## config.mk

```make
export PLATFORM = ihp-sg13g2
export DESIGN_NAME = ssd_display_arbiter_flat
export DESIGN_NICKNAME = d
export VERILOG_FILES = /design/src/rtl/ssd_arb_pkg.sv /design/src/rtl/ssd_display_arbiter_if.sv /design/src/rtl/ssd_display_arbiter_hex_to_sseg.sv /design/src/rtl/ssd_display_arbiter.sv /design/src/flat_wrapper.sv
export SDC_FILE = /design/constraint.sdc
export NUM_CORES = 1
export LEC_CHECK = 0
export ABC_CLOCK_PERIOD_IN_PS = 1500
export BUFFER_PORTS_ARGS = -buffer_cell sg13g2_buf_2
export CELL_PAD_IN_SITES_DETAIL_PLACEMENT = 0
export CELL_PAD_IN_SITES_GLOBAL_PLACEMENT = 1
export CORE_MARGIN = 20
export CORE_UTILIZATION = 26
export CTS_CLUSTER_DIAMETER = 100
export DETAILED_ROUTE_END_ITERATION = 8
export GPL_ROUTABILITY_DRIVEN = 0
export PLACE_DENSITY_LB_ADDON = 0.1
export SETUP_SLACK_MARGIN = 0.1
export SYNTH_ARGS = -nofsm -noshare
export SYNTH_HDL_FRONTEND = slang
export SYNTH_SLANG_ARGS = --single-unit
```

## constraint.sdc

```tcl
create_clock -name clk -period 1.5 [get_ports clk]
set_input_delay 0.15 -clock clk [delete_from_list [all_inputs] [get_ports clk]]
set_output_delay 0.15 -clock clk [all_outputs]
set_load 0.02 [all_outputs]
```

## src/rtl/ssd_arb_pkg.sv

```systemverilog
// Shared types, constants and slice helpers for the seven-segment display arbiter.
package ssd_arb_pkg;

    typedef enum logic [1:0] {
        IDLE   = 2'd0,
        SHOW   = 2'd1,
        URGENT = 2'd2
    } arb_state_e;

    localparam logic [6:0]  SEG_BLANK = 7'h7F;
    localparam int unsigned N_DIGITS  = 8;

    // Nibble k of a 32-bit source word; k=0 feeds hex0.
    function automatic logic [3:0] nibble_of(input logic [31:0] word, input int unsigned k);
        return word[4*k +: 4];
    endfunction

endpackage

```

## src/rtl/ssd_display_arbiter_if.sv

```systemverilog
// Request side and display side of the arbiter; slave is the arbiter itself.
interface ssd_display_arbiter_if #(
    parameter int unsigned N_SRC = 3
);
    logic [N_SRC-1:0]    src_req;
    logic [N_SRC*32-1:0] src_digits;
    logic [N_SRC*8-1:0]  src_dp;
    logic                urgent;
    logic [N_SRC-1:0]    grant;
    logic                switch_pulse;
    logic [6:0]          hex0, hex1, hex2, hex3, hex4, hex5, hex6, hex7;
    logic [7:0]          dpoints;

    modport master (
        output src_req, src_digits, src_dp, urgent,
        input  grant, switch_pulse, hex0, hex1, hex2, hex3, hex4, hex5, hex6, hex7, dpoints
    );

    modport slave (
        input  src_req, src_digits, src_dp, urgent,
        output grant, switch_pulse, hex0, hex1, hex2, hex3, hex4, hex5, hex6, hex7, dpoints
    );
endinterface

```

## src/rtl/ssd_display_arbiter_hex_to_sseg.sv

```systemverilog
// Combinational hex nibble to active-low {g,f,e,d,c,b,a} segment encoder.
module hex_to_sseg
    import ssd_arb_pkg::*;
(
    input  logic [3:0] nibble,
    output logic [6:0] seg_c
);
    always_comb begin
        seg_c = SEG_BLANK;
        case (nibble)
            4'h0: seg_c = 7'h40;
            4'h1: seg_c = 7'h79;
            4'h2: seg_c = 7'h24;
            4'h3: seg_c = 7'h30;
            4'h4: seg_c = 7'h19;
            4'h5: seg_c = 7'h12;
            4'h6: seg_c = 7'h02;
            4'h7: seg_c = 7'h78;
            4'h8: seg_c = 7'h00;
            4'h9: seg_c = 7'h10;
            4'hA: seg_c = 7'h08;
            4'hB: seg_c = 7'h03;
            4'hC: seg_c = 7'h46;
            4'hD: seg_c = 7'h21;
            4'hE: seg_c = 7'h06;
            4'hF: seg_c = 7'h0E;
            default: seg_c = SEG_BLANK;
        endcase
    end
endmodule

```

## src/rtl/ssd_display_arbiter.sv

```systemverilog
// Round-robin, minimum-dwell arbiter sharing the 8-digit display, with a blinking
// urgent override for source 0 and registered segment outputs.
module ssd_display_arbiter
    import ssd_arb_pkg::*;
#(
    parameter int unsigned N_SRC        = 3,
    parameter int unsigned DWELL_CYCLES = 200_000_000,
    parameter int unsigned BLINK_HALF   = 25_000_000
) (
    input  logic                  clk,
    input  logic                  reset,
    ssd_display_arbiter_if.slave  bus
);
    localparam int unsigned PTR_W   = $clog2(N_SRC);
    localparam int unsigned DWELL_W = $clog2(DWELL_CYCLES);
    localparam int unsigned BLINK_W = $clog2(BLINK_HALF + 1);
    localparam logic [PTR_W-1:0]   PTR_LAST  = PTR_W'(N_SRC - 1);
    localparam logic [DWELL_W-1:0] DWELL_MAX = DWELL_W'(DWELL_CYCLES - 1);
    localparam logic [BLINK_W-1:0] BLINK_MAX = BLINK_W'(BLINK_HALF - 1);

    arb_state_e         state_q, state_d;
    logic [PTR_W-1:0]   gidx_q, gidx_d, rr_ptr_q, rr_ptr_d;
    logic [N_SRC-1:0]   grant_q, grant_d;
    logic [DWELL_W-1:0] dwell_q, dwell_d;
    logic [BLINK_W-1:0] blink_cnt_q, blink_cnt_d;
    logic               blink_phase_q, blink_phase_d;
    logic               switch_pulse_q;

    function automatic logic [PTR_W-1:0] ptr_inc(input logic [PTR_W-1:0] p);
        return (p == PTR_LAST) ? '0 : p + PTR_W'(1);
    endfunction

    // {found, index} of the first requester at or after start, wrapping at N_SRC.
    function automatic logic [PTR_W:0] find_next(input logic [N_SRC-1:0] req,
                                                 input logic [PTR_W-1:0] start);
        logic [PTR_W-1:0] idx;
        logic [PTR_W-1:0] hit;
        logic             found;
        idx   = start;
        hit   = '0;
        found = 1'b0;
        for (int i = 0; i < int'(N_SRC); i++) begin
            if (!found && req[idx]) begin
                found = 1'b1;
                hit   = idx;
            end
            idx = ptr_inc(idx);
        end
        return {found, hit};
    endfunction

    logic             urgent_req_c, others_c, enter_urgent_c, sel_rr_c, sel_g_c;
    logic [PTR_W:0]   nxt_rr_c, nxt_g_c, nxt_c;

    always_comb begin
        state_d        = state_q;
        gidx_d         = gidx_q;
        grant_d        = grant_q;
        rr_ptr_d       = rr_ptr_q;
        dwell_d        = dwell_q;
        blink_cnt_d    = blink_cnt_q;
        blink_phase_d  = blink_phase_q;
        enter_urgent_c = 1'b0;
        sel_rr_c       = 1'b0;
        sel_g_c        = 1'b0;
        urgent_req_c   = bus.urgent & bus.src_req[0];
        others_c       = |(bus.src_req & ~grant_q);
        nxt_rr_c       = find_next(bus.src_req, rr_ptr_q);
        nxt_g_c        = find_next(bus.src_req, ptr_inc(gidx_q));

        case (state_q)
            IDLE: begin
                if (urgent_req_c) enter_urgent_c = 1'b1;
                else              sel_rr_c       = 1'b1;
            end
            SHOW: begin
                if (urgent_req_c)                            enter_urgent_c = 1'b1;
                else if (!bus.src_req[gidx_q])               sel_g_c        = 1'b1;
                else if (dwell_q == DWELL_MAX && others_c)   sel_g_c        = 1'b1;
                else if (dwell_q != DWELL_MAX)               dwell_d        = dwell_q + DWELL_W'(1);
            end
            URGENT: begin
                if (!urgent_req_c) begin
                    sel_rr_c = 1'b1;
                end else if (blink_cnt_q == BLINK_MAX) begin
                    blink_cnt_d   = '0;
                    blink_phase_d = ~blink_phase_q;
                end else begin
                    blink_cnt_d   = blink_cnt_q + BLINK_W'(1);
                end
            end
            default: begin
                state_d = IDLE;
                grant_d = '0;
            end
        endcase

        // Apply the chosen transition; the urgent episode never moves rr_ptr.
        nxt_c = sel_g_c ? nxt_g_c : nxt_rr_c;
        if (enter_urgent_c) begin
            state_d       = URGENT;
            gidx_d        = '0;
            grant_d       = N_SRC'(1);
            dwell_d       = '0;
            blink_cnt_d   = '0;
            blink_phase_d = 1'b0;
        end else if (sel_rr_c || sel_g_c) begin
            dwell_d = '0;
            if (nxt_c[PTR_W]) begin
                state_d = SHOW;
                gidx_d  = nxt_c[PTR_W-1:0];
                grant_d = N_SRC'(1) << nxt_c[PTR_W-1:0];
                if (sel_g_c) rr_ptr_d = ptr_inc(nxt_c[PTR_W-1:0]);
            end else begin
                state_d = IDLE;
                grant_d = '0;
            end
        end
    end

    always_ff @(posedge clk) begin
        if (reset) begin
            state_q        <= IDLE;
            gidx_q         <= '0;
            grant_q        <= '0;
            rr_ptr_q       <= '0;
            dwell_q        <= '0;
            blink_cnt_q    <= '0;
            blink_phase_q  <= 1'b0;
            switch_pulse_q <= 1'b0;
        end else begin
            state_q        <= state_d;
            gidx_q         <= gidx_d;
            grant_q        <= grant_d;
            rr_ptr_q       <= rr_ptr_d;
            dwell_q        <= dwell_d;
            blink_cnt_q    <= blink_cnt_d;
            blink_phase_q  <= blink_phase_d;
            switch_pulse_q <= (grant_d != grant_q);
        end
    end

    // Display path works from the registered grant, so it trails grant by one cycle.
    logic [31:0] shown_digits_c;
    logic [7:0]  shown_dp_c;
    logic        blank_c;
    logic [6:0]  seg_c [N_DIGITS];
    logic [6:0]  hex_q [N_DIGITS];
    logic [7:0]  dpoints_q;

    always_comb begin
        shown_digits_c = bus.src_digits[32'(gidx_q) * 32 +: 32];
        shown_dp_c     = bus.src_dp[32'(gidx_q) * 8 +: 8];
        blank_c        = (grant_q == '0) || (state_q == URGENT && blink_phase_q);
    end

    for (genvar k = 0; k < N_DIGITS; k++) begin : g_enc
        hex_to_sseg u_enc (
            .nibble (nibble_of(shown_digits_c, k)),
            .seg_c  (seg_c[k])
        );
    end

    always_ff @(posedge clk) begin
        if (reset) begin
            for (int k = 0; k < int'(N_DIGITS); k++) hex_q[k] <= SEG_BLANK;
            dpoints_q <= '0;
        end else begin
            for (int k = 0; k < int'(N_DIGITS); k++) hex_q[k] <= blank_c ? SEG_BLANK : seg_c[k];
            dpoints_q <= blank_c ? 8'h00 : shown_dp_c;
        end
    end

    assign bus.grant        = grant_q;
    assign bus.switch_pulse = switch_pulse_q;
    assign bus.hex0         = hex_q[0];
    assign bus.hex1         = hex_q[1];
    assign bus.hex2         = hex_q[2];
    assign bus.hex3         = hex_q[3];
    assign bus.hex4         = hex_q[4];
    assign bus.hex5         = hex_q[5];
    assign bus.hex6         = hex_q[6];
    assign bus.hex7         = hex_q[7];
    assign bus.dpoints      = dpoints_q;

endmodule
```

## src/flat_wrapper.sv

```systemverilog
// flat-port wrapper written by rule: the top's interface ports become plain ports
module ssd_display_arbiter_flat import ssd_arb_pkg::*;
#(
    parameter int unsigned N_SRC        = 3,
    parameter int unsigned DWELL_CYCLES = 200_000_000,
    parameter int unsigned BLINK_HALF   = 25_000_000
)
  (clk, reset, bus_src_req, bus_src_digits, bus_src_dp, bus_urgent, bus_grant, bus_switch_pulse, bus_hex0, bus_hex1, bus_hex2, bus_hex3, bus_hex4, bus_hex5, bus_hex6, bus_hex7, bus_dpoints);
  ssd_display_arbiter_if #(.N_SRC(N_SRC)) bus_i ();
  input  logic clk;
  input  logic reset;
  input wire logic [$bits(bus_i.src_req)-1:0] bus_src_req;
  input wire logic [$bits(bus_i.src_digits)-1:0] bus_src_digits;
  input wire logic [$bits(bus_i.src_dp)-1:0] bus_src_dp;
  input wire logic [$bits(bus_i.urgent)-1:0] bus_urgent;
  output wire logic [$bits(bus_i.grant)-1:0] bus_grant;
  output wire logic [$bits(bus_i.switch_pulse)-1:0] bus_switch_pulse;
  output wire logic [$bits(bus_i.hex0)-1:0] bus_hex0;
  output wire logic [$bits(bus_i.hex1)-1:0] bus_hex1;
  output wire logic [$bits(bus_i.hex2)-1:0] bus_hex2;
  output wire logic [$bits(bus_i.hex3)-1:0] bus_hex3;
  output wire logic [$bits(bus_i.hex4)-1:0] bus_hex4;
  output wire logic [$bits(bus_i.hex5)-1:0] bus_hex5;
  output wire logic [$bits(bus_i.hex6)-1:0] bus_hex6;
  output wire logic [$bits(bus_i.hex7)-1:0] bus_hex7;
  output wire logic [$bits(bus_i.dpoints)-1:0] bus_dpoints;
  assign bus_i.src_req = bus_src_req;
  assign bus_i.src_digits = bus_src_digits;
  assign bus_i.src_dp = bus_src_dp;
  assign bus_i.urgent = bus_urgent;
  assign bus_grant = bus_i.grant;
  assign bus_switch_pulse = bus_i.switch_pulse;
  assign bus_hex0 = bus_i.hex0;
  assign bus_hex1 = bus_i.hex1;
  assign bus_hex2 = bus_i.hex2;
  assign bus_hex3 = bus_i.hex3;
  assign bus_hex4 = bus_i.hex4;
  assign bus_hex5 = bus_i.hex5;
  assign bus_hex6 = bus_i.hex6;
  assign bus_hex7 = bus_i.hex7;
  assign bus_dpoints = bus_i.dpoints;
  ssd_display_arbiter #(.N_SRC(N_SRC), .DWELL_CYCLES(DWELL_CYCLES), .BLINK_HALF(BLINK_HALF)) u_core (.clk(clk), .reset(reset), .bus(bus_i));
endmodule
```

==> results of run 1 <==
==> registers in the layout, indices dropped and copies added, names as in the netlist <==
register	count
u_core.bus.switch_pulse	1
u_core.hex_q	56
u_core.bus.grant	3
u_core.blink_cnt_q	25
u_core.bus.dpoints	8
u_core.gidx_q	2
u_core.dwell_q	28
u_core.state_q	2
u_core.blink_phase_q	1
u_core.rr_ptr_q	2
==> what timing repair did <==
| action | in CTS | in global routing |
|---|---|---|
| resized for setup | 54 | 122 |
| pin swaps | 36 | 61 |
| setup buffers | 35 | 41 |
| endpoints found under the hold margin | 8 | 0 |
| setup endpoints to repair | 106 | 110 |
| hold buffers | 8 | 0 |
==> how the worst min path moves through the flow <==
stage          cells after the start                     to                  start  slack [ns]
3_3_place_gp                       2  u_core.blink_cnt_q[1]  u_core.blink_cnt_q[1]        0.29
2_1_floorplan                      2  u_core.bus.dpoints[0]          bus_src_dp[8]        0.28
3_5_place_dp                       2  u_core.blink_cnt_q[1]  u_core.blink_cnt_q[1]        0.30
4_1_cts                            3  u_core.bus.dpoints[3]         bus_src_dp[11]        0.02
5_1_grt                            3  u_core.bus.dpoints[3]         bus_src_dp[11]        0.02
6_report                           3  u_core.bus.dpoints[3]         bus_src_dp[11]        0.03
==> layout make-up <==
cell class | instances | area (sq um) | area share [%]
Multi-Input combinational cell | 673 | 7210 | 34.9
Sequential cell | 128 | 6280 | 30.4
Timing Repair Buffer | 459 | 4520 | 21.9
Clock buffer | 49 | 1500 | 7.28
Tie cell | 128 | 929 | 4.50
Inverter | 37 | 207 | 1.00
==> cells in the final DEF, fill, tap and decap left out, types with 17 or more instances in the layout <==
| master | count |
|---|---|
| a21oi_1 | 63 |
| a22oi_1 | 35 |
| buf_1 | 162 |
| buf_16 | 20 |
| buf_2 | 246 |
| buf_8 | 59 |
| dfrbpq_1 | 123 |
| inv_1 | 34 |
| mux2_1 | 40 |
| nand2_1 | 50 |
| nand3_1 | 45 |
| nand4_1 | 18 |
| nor2_1 | 88 |
| nor2_2 | 42 |
| nor2b_1 | 17 |
| nor3_1 | 17 |
| o21ai_1 | 59 |
| tiehi | 128 |
| xnor2_1 | 22 |
| xor2_1 | 37 |
==> kinds of logic (layout without fill, tap and decap cells) <==
kind of cell    after synthesis  count (layout)
simple gates                376             376
compound gates              198             198
buf+inv                     117             545
mux                          40              40
xor+xnor                     59              59
flops                       128             128
other cells                   1             128
==> power by group through the flow <==
| stage | logic [mW] | registers [mW] | clock network, mW |
|---|---|---|---|
| floorplan | 0.772 | 4.87 | 0 |
| global placement | 1.48 | 4.77 | 0 |
| detailed placement | 1.46 | 4.78 | 0 |
| CTS | 1.54 | 4.74 | 4.57 |
| global route | 1.86 | 4.75 | 4.75 |
| finish | 1.68 | 4.74 | 4.46 |
==> worst max-delay path: cells and delay by family (launching register included) <==
family,cells,cell delay [ns]
simple gates,6,0.83
flops,1,0.19
buf+inv,2,0.21
xor+xnor,1,0.13
==> metrics by stage <==
stage / setup TNS (ns) / hold WS [ns] / utilization (%) / worst slack, ns
after detailed placement: -1.93 / 0.300 / 33.4 / -0.115
final: 0 / 0.0269 / 39.3 / 0.0314
after CTS: 0 / 0.0172 / 37.5 / 0.0130
after floorplan: 0 / 0.278 / - / 0.0565
after global routing: -1.22 / 0.0218 / 39.3 / -0.0866
after global placement: -1.37 / 0.294 / 33.4 / -0.100
==> routing by layer <==
metal   vias to the layer above  track usage, %  wire, microns
Metal1                     4238               -              -
Metal2                     3377            14.7          19100
Metal3                       49            10.5          16500
Metal4                        0               0            193
Metal5                        -               0              0
==> flow_metrics.tcl, run 1 <==
set metrics [dict create \
    status "finished, violations left" \
    violations "fanout limit" \
    synthXorXnorAreaFrac_pct 6.10 \
    p_int_mw 8.63 \
    swShare_pct 20.7 \
    fin_area_sq_mm 0.0207 \
    tritoncts "built" \
    pwr-share-comb_pct 15.5 \
    grt_use_total_pct 6.21 \
    cts_buffers 49 \
    synthDistinctLibCells 35 \
    syn_inst 919 \
    p_total_mw 10.9 \
    synth_common_cells "dfrbpq_1 (128), nor2_1 (128), a21oi_1 (79)" \
    grt_pass1_vias 7929 \
    numClockSinks 128 \
    wl_per_cell_microns 24.3 \
    crit_end "u_core.blink_cnt_q[17]" \
    max-vdd-ir-drop_uv 15200 \
    reg2reg_depth 9 \
    die_x_microns 272 \
    drv_cap 0 \
    syn2layout_area_growth_pct 47.2 \
    drt-pass1-iter-count 5 \
    clock_path_buffers 3 \
    worstMarginPinSlew_ns 0.264 \
    worstPathArrival_ns 1.72 \
    initial_core_util_pct 26.7 \
    core_area_sq_mm 0.0526 \
    grt.overflow.total 0 \
    timing.fmax_mhz 681 \
    synth_comb_area_leader "simple AND/OR/NAND/NOR gates" \
    r2r-start "u_core.state_q[0]" \
    hp-class "input pin to flip-flop" \
    cts-root-buf "buf_8" \
    synth_top_area_share_pct 44.7 \
    layout.nets 1602 \
    die_area_sq_mm 0.0742 \
    fin_skew_ns 0.00453 \
    slowest_delay_ns 0.19 \
    synth_mux_area_share_pct 5.17 \
    min_period_over_period_pct 97.9 \
    drv_fanout 1 \
    grt_max_degree 17 \
    dpl.cell_count 1341 \
    synthTopCellsByArea "dfrbpq_1 (45%), nor2_1 (6.6%), mux2_1 (5.2%)" \
    final_layout_size_suffix_gt1_share_pct 30.2 \
    fp.dieH_microns 272 \
    avgSynthCellArea_sq_um 15.3 \
    worst_setup_path_end_kind "flip-flop" \
    vias_per_cell 5.20 \
    hpwl_mm 28.0 \
    seq_power_share_pct 43.6 \
    io_pins 194 \
    drc 0 \
    numPortBuffers 193 \
    yosysSeqAreaShare_pct 44.7 \
    max-slew-margin-rel_pct 89.5 \
    required_ns 1.75 \
    path_max_fanout 4 \
    nFillCells 3434 \
    slew_violations 0 \
    vias 7664 \
    yosys_register_bits 128 \
    switchingPower_mw 2.25 \
    finalHoldViolCount 0 \
    pwr-share-clk_pct 40.9 \
    reg2reg_to "u_core.blink_cnt_q[17]" \
    clock_latency_ns 0.37 \
    critical_path_class "flip-flop to flip-flop" \
    antenna-diode-count 0 \
    path_clk_slew_ns 0.02 \
    grt_pass1_wl_mm 53.1 \
    rrSetupSlack_ns 0.03 \
    cts.htree.levels 5 \
    yosys.area.top_type "dfrbpq_1" \
    dpl-instance-area_sq_mm 0.0176 \
    static-leakage-power_nw 2110 \
    critPathSlowestCell "dfrbpq_2" \
    synth-simple-area-share_pct 23.4 \
    min_period_ns 1.47 \
    tap_cells 0 \
    instances_no_fill 1474 \
    cp_cell_sequence "buf_8 -> nand3b_1 -> nor4_2 -> nand3_1 -> nor3_2 -> buf_2 -> nand4_1 -> xnor2_1 -> nor2_2" \
    drtIter0Drc 277 \
    antenna_found_initial 0 \
    power_density_mw_per_mm2 527 \
    crit_start "u_core.state_q[0]" \
    synthFlopType "dfrbpq_1" \
    netlist_area_sq_mm 0.0140 \
    wirelength_mm 35.7 \
    setup_viol 0 \
    grt_setup_unrepaired "true" \
    placementRows 60 \
    start_kind "flip-flop" \
    synth_compound_area_share_pct 14.1 \
    yosysWarningCount 1 \
    detail-route-antenna-nets 0 \
]
Power figures use the tool's default switching activity.
==> run 2: changes to the inputs <==
- BUFFER_PORTS_ARGS: -buffer_cell sg13g2_buf_2 -> -buffer_cell sg13g2_buf_4
- CTS_BUF_LIST: not set -> sg13g2_buf_8
==> run 2 against run 1 <==
- the flow still finishes with violations (fanout limit)
- final area up 2.5%
- hold slack better by 0.016 ns
- wire length down 0.20%
- largest cell class unchanged
==> flow_metrics.tcl, run 2 (synthesized netlist as in run 1, its figures left out) <==
set metrics [dict create \
    status "finished, violations left" \
    violations "fanout limit" \
    clock_latency_ns 0.30 \
    grt_max_degree 17 \
    fin_tns_setup_ns 0 \
    fp.dieH_microns 272 \
    worstPathArrival_ns 1.64 \
    tritoncts "built" \
    max-slew-margin-rel_pct 86.6 \
    static-leakage-power_nw 2100 \
    hpwl_mm 27.9 \
    drv_cap 0 \
    detail-route-antenna-nets 0 \
    cts-root-buf "buf_8" \
    core_area_sq_mm 0.0526 \
    critical_path_class "flip-flop to flip-flop" \
    grt_use_total_pct 6.20 \
    wl_metal3_mm 16.7 \
    min_period_ns 1.46 \
    required_ns 1.68 \
    start_kind "flip-flop" \
    final_layout_size_suffix_gt1_share_pct 30.9 \
    wl_metal2_mm 18.7 \
    grt_setup_unrepaired "true" \
    syn2layout_area_growth_pct 50.8 \
    hp-class "input pin to flip-flop" \
    cts.htree.levels 5 \
    layout.nets 1561 \
    wl_metal4_microns 221 \
    antenna-diode-count 0 \
    max-vdd-ir-drop_uv 6220 \
    numPortBuffers 193 \
    top_regs "u_core.hex_q (56), u_core.dwell_q (28), u_core.blink_cnt_q (25)" \
    clock_path_buffers 3 \
    seq_power_share_pct 46.6 \
    cts_buffers 49 \
    min_period_over_period_pct 97.4 \
    largest_reg_flops 56 \
    pwr-share-clk_pct 35.1 \
    pwr-share-comb_pct 18.4 \
    timing.fmax_mhz 685 \
    worstMarginPinSlew_ns 0.336 \
    fin_skew_ns 0.00943 \
    nFillCells 3347 \
    io_pins 194 \
    path_clk_slew_ns 0.03 \
    p_total_mw 10.2 \
    swShare_pct 21.2 \
    most-common-layout-cells "buf_4 (203), tiehi (128), dfrbpq_1 (123)" \
    switchingPower_mw 2.16 \
    numClockSinks 128 \
    vias 7454 \
    drtIter0Drc 253 \
    drc 0 \
    grt.overflow.total 0 \
    finalHoldViolCount 0 \
    tap_cells 0 \
    placementRows 60 \
    final_common_cell "buf_4" \
    vias_per_cell 5.20 \
    antenna_found_initial 0 \
    p_int_mw 8.03 \
    die_x_microns 272 \
    drt-pass1-iter-count 6 \
    grt_pass1_wl_mm 52.7 \
    regMostFlops "u_core.hex_q" \
    worst_setup_path_end_kind "flip-flop" \
    initial_core_util_pct 26.7 \
    power_density_mw_per_mm2 482 \
    wl_per_cell_microns 24.9 \
    grt_pass1_vias 7774 \
    die_area_sq_mm 0.0742 \
    setup_viol 0 \
    path_max_fanout 4 \
    slew_violations 0 \
    wirelength_mm 35.7 \
    drv_fanout 1 \
]
## run 2: cell count changes in the layout (fill, tap and decap cells not counted), sizes merged
cell	delta
buf	-34
dlygate4sd3	-7
## run 2: power by group through the flow
stage                     Sequential [mW]  Clock (mW)  Combinational [mW]
after floorplan                      4.87           0               0.772
after global placement               4.78           0                1.60
after detailed placement             4.78           0                1.59
after CTS                            4.75        3.68                1.68
after global routing                 4.76        3.84                2.05
final                                4.74        3.57                1.87
## run 2: cell type report
type / count / area [sq um] / share of cell area, %
Clock buffer: 49 / 1160 / 5.46
Inverter: 37 / 210 / 0.995
Multi-Input combinational cell: 673 / 7170 / 33.9
Sequential cell: 128 / 6280 / 29.7
Tie cell: 128 / 929 / 4.39
Timing Repair Buffer: 418 / 5420 / 25.6
## run 2: final timing paths
path              depth (start not counted)  slack, ns                 endpoint                  start
setup / recovery                         10       0.04  u_core.bus.switch_pulse      u_core.state_q[0]
hold / removal                            3       0.04    u_core.bus.dpoints[2]         bus_src_dp[10]
setup reg to reg                         10       0.04  u_core.bus.switch_pulse      u_core.state_q[0]
hold reg to reg                           2       0.30    u_core.blink_cnt_q[1]  u_core.blink_cnt_q[1]
## run 2: worst max-delay path, cell delays in order, from the launching register on
cell and delay (ns):
dfrbpq_2 0.19, nand3b_1 0.14, buf_1 0.09, buf_1 0.06
buf_1 0.06, buf_1 0.10, or2_1 0.16, a221oi_1 0.21
nand3b_1 0.12, and4_1 0.15, a21oi_2 0.06
## run 2: through the flow
stage,utilization (%),setup slack [ns],instances,cell area (sq um),hold WS [ns]
2_1_floorplan,-,0.0565,1046,15000,0.278
3_3_place_gp,35.0,-0.0600,1307,18400,0.296
3_5_place_dp,35.0,-0.0356,1307,18400,0.300
4_1_cts,38.2,0.0682,1399,20100,0.0161
5_1_grt,40.2,-0.0480,1433,21200,0.00244
6_report,40.2,0.0393,1433,21200,0.0427
## run 2: per-layer routing
metal,GRT usage [%],up-vias,share of wire (%)
Metal2,14.4,3244,52
Metal1,-,4153,-
Metal4,0,0,0.62
Metal5,0,-,0
Metal3,10.8,57,47
## run 2: repair_timing
item | 4_1_cts | 5_1_grt
pin swaps | 34 | 87
hold endpoints to repair | 3 | 0
hold buffers | 1 | 0
cloned | 0 | 0
resized for setup | 33 | 147
setup endpoints to repair | 97 | 101
setup buffers | 42 | 34
==> run 3: changes to the inputs <==
- ABC_CLOCK_PERIOD_IN_PS: 1500 -> 1170
- CORE_UTILIZATION: 26 -> 40
- clock period: 1.5 -> 1.17 ns (I/O delays scaled with it)
==> run 3 against run 2 <==
- the flow finishes with violations (fanout limit, setup timing)
- combinational power up 52%
- critical endpoint is now u_core.hex_q[0][21]
- final cell count up 12%
- non-clock buffer count up 167
- largest power group unchanged
- highest routed layer unchanged
- final area up 11%
==> flow_metrics.tcl, run 3 (synthesized netlist as in run 1, its figures left out) <==
set metrics [dict create \
    drc 0 \
    seq_power_share_pct 45.1 \
    switchingPower_mw 2.87 \
    fin_skew_ns 0.0110 \
    static-leakage-power_nw 844 \
    timing.fmax_mhz 717 \
    initial_core_util_pct 41.4 \
    clock_latency_ns 0.31 \
    cts.htree.levels 5 \
    critical_path_class "flip-flop to flip-flop" \
    drv_cap 0 \
    grt_pass1_wl_mm 54.5 \
    max-vdd-ir-drop_uv 13700 \
    numClockSinks 128 \
    vias 8165 \
    dpl-instance-area_sq_mm 0.0201 \
    r2r-start "u_core.gidx_q[1]" \
    hold_depth 3 \
    clock_path_buffers 3 \
    wl_metal4_microns 677 \
    setup_viol 114 \
    cts_buffers 49 \
    violations "fanout limit, setup timing" \
    whs_ns 0.0260 \
    regMostFlops "u_core.hex_q" \
    grt_max_degree 17 \
    fp.dieH_microns 227 \
    pwr-share-comb_pct 21.2 \
    antenna_found_initial 0 \
    slew_violations 0 \
    drtIter0Drc 339 \
    most-common-layout-cells "buf_1 (232), buf_4 (209), tiehi (128)" \
    reg2reg_depth 9 \
    path_clk_slew_ns 0.02 \
    min_period_over_period_pct 119 \
    max-slew-margin-rel_pct 91.0 \
    start_kind "flip-flop" \
    grt_setup_unrepaired "true" \
    wirelength_mm 35.5 \
    detail-route-antenna-nets 0 \
    die_x_microns 227 \
    syn2layout_area_growth_pct 66.8 \
    hpwl_mm 27.0 \
    p_int_mw 10.6 \
    io_pins 194 \
    grt_use_total_pct 9.01 \
    pwr-share-clk_pct 33.7 \
    die_area_sq_mm 0.0517 \
    crit_end "u_core.hex_q[0][21]" \
    drv_fanout 1 \
    top_regs "u_core.hex_q (56), u_core.dwell_q (28), u_core.blink_cnt_q (25)" \
    min_period_ns 1.39 \
    fin_area_sq_mm 0.0234 \
    ff_latch_area_sq_mm 0.00628 \
    reg2reg_to "u_core.hex_q[0][21]" \
    tritoncts "built" \
    multi_input_area_sq_mm 0.00762 \
    worst_setup_path_end_kind "flip-flop" \
    antenna-diode-count 0 \
    worstMarginPinSlew_ns 0.227 \
    swShare_pct 21.3 \
    final_layout_size_suffix_gt1_share_pct 37.5 \
    wl_metal2_mm 20.3 \
    crit_start "u_core.gidx_q[1]" \
    status "finished, violations left" \
    placementRows 48 \
    finalHoldViolCount 0 \
    tap_cells 0 \
    largest_reg_flops 56 \
    required_ns 1.33 \
    core_area_sq_mm 0.0339 \
    hp-class "input pin to flip-flop" \
    numPortBuffers 193 \
    drt-pass1-iter-count 4 \
    wl_per_cell_microns 22.2 \
    cts-root-buf "buf_8" \
    nFillCells 1692 \
    worstPathArrival_ns 1.56 \
    wl_metal3_mm 14.6 \
    grt_pass1_vias 8394 \
    layout.nets 1728 \
    final_common_cell "buf_1" \
    fin_ws_ns -0.224 \
    power_density_mw_per_mm2 576 \
    vias_per_cell 5.10 \
    path_max_fanout 7 \
    grt.overflow.total 0 \
    rrSetupSlack_ns -0.22 \
]
-- run 3: cell types whose count changed in the layout (fill, tap and decap cells not counted), moves of 18 or more --
| cell | previous run | this run |
|---|---|---|
| buf_8 | 80 | 99 |
| buf_1 | 122 | 232 |
| nor2_1 | 98 | 55 |
| nand2_2 | 13 | 31 |
| nand2_1 | 53 | 35 |
| a21oi_1 | 61 | 36 |
| a21oi_2 | 18 | 43 |
| nor2_2 | 32 | 75 |
| buf_2 | 53 | 77 |
-- run 3: how the worst min path moves through the flow --
stage,slack (ns),endpoint,from
floorplan,0.25,u_core.bus.dpoints[0],bus_src_dp[8]
global placement,0.29,u_core.bus.switch_pulse,reset
detailed placement,0.30,u_core.rr_ptr_q[1],reset
CTS,0.01,u_core.bus.dpoints[6],bus_src_dp[14]
global route,0.02,u_core.bus.dpoints[6],bus_src_dp[14]
finish,0.03,u_core.bus.dpoints[1],bus_src_dp[9]
-- run 3: metrics by stage --
stage	setup WS (ns)	util [%]	power (mW)	std cells	TNS [ns]
global route	-0.313	69.1	14.0	1601	-27.80
CTS	-0.217	67.6	13.4	1583	-14.85
detailed placement	-0.272	59.3	8.46	1451	-20.45
global placement	-0.267	59.3	8.43	1451	-19.84
finish	-0.224	69.1	13.5	1601	-17.04
floorplan	-0.273	-	7.44	1046	-6.40
-- run 3: per-layer routing --
layer,global-route usage [%],part of all wire (%),vias up
Metal1,-,-,4497
Metal2,23.5,57,3538
Metal3,13.6,41,130
Metal4,0.128,1.9,0
Metal5,0,0,-
-- run 3: power groups by stage --
stage | logic, mW | registers [mW] | clock network, mW
detailed placement | 2.33 | 6.12 | 0
global placement | 2.31 | 6.12 | 0
floorplan | 1.19 | 6.24 | 0
finish | 2.85 | 6.08 | 4.53
CTS | 2.69 | 6.08 | 4.60
global route | 3.08 | 6.10 | 4.83
-- run 3: repair_timing --
item | 4_1_cts | 5_1_grt
setup endpoints to repair | 121 | 124
gates resized for setup | 163 | 70
pin swaps | 145 | 84
endpoints found under the hold margin | 10 | 0
setup buffers | 76 | 18
hold buffers | 6 | 0
-- run 3: cell type report --
class,instances,area share (%)
clock buffers,49,4.94
repair buffers,585,30.7
multi-input cells,673,32.6
flip-flops and latches,128,26.8
inverters,37,0.984
tie cells,128,3.97
clock inverters,1,0.0233
-- run 3: critical path, stage by stage, from the launching register on --
cell and delay [ns]:
dfrbpq_2 0.22, buf_8 0.09, buf_8 0.07, buf_16 0.07, mux2_1 0.19, a22oi_1 0.13, buf_8 0.12, xor2_1 0.17
a21oi_2 0.09, o21ai_1 0.10
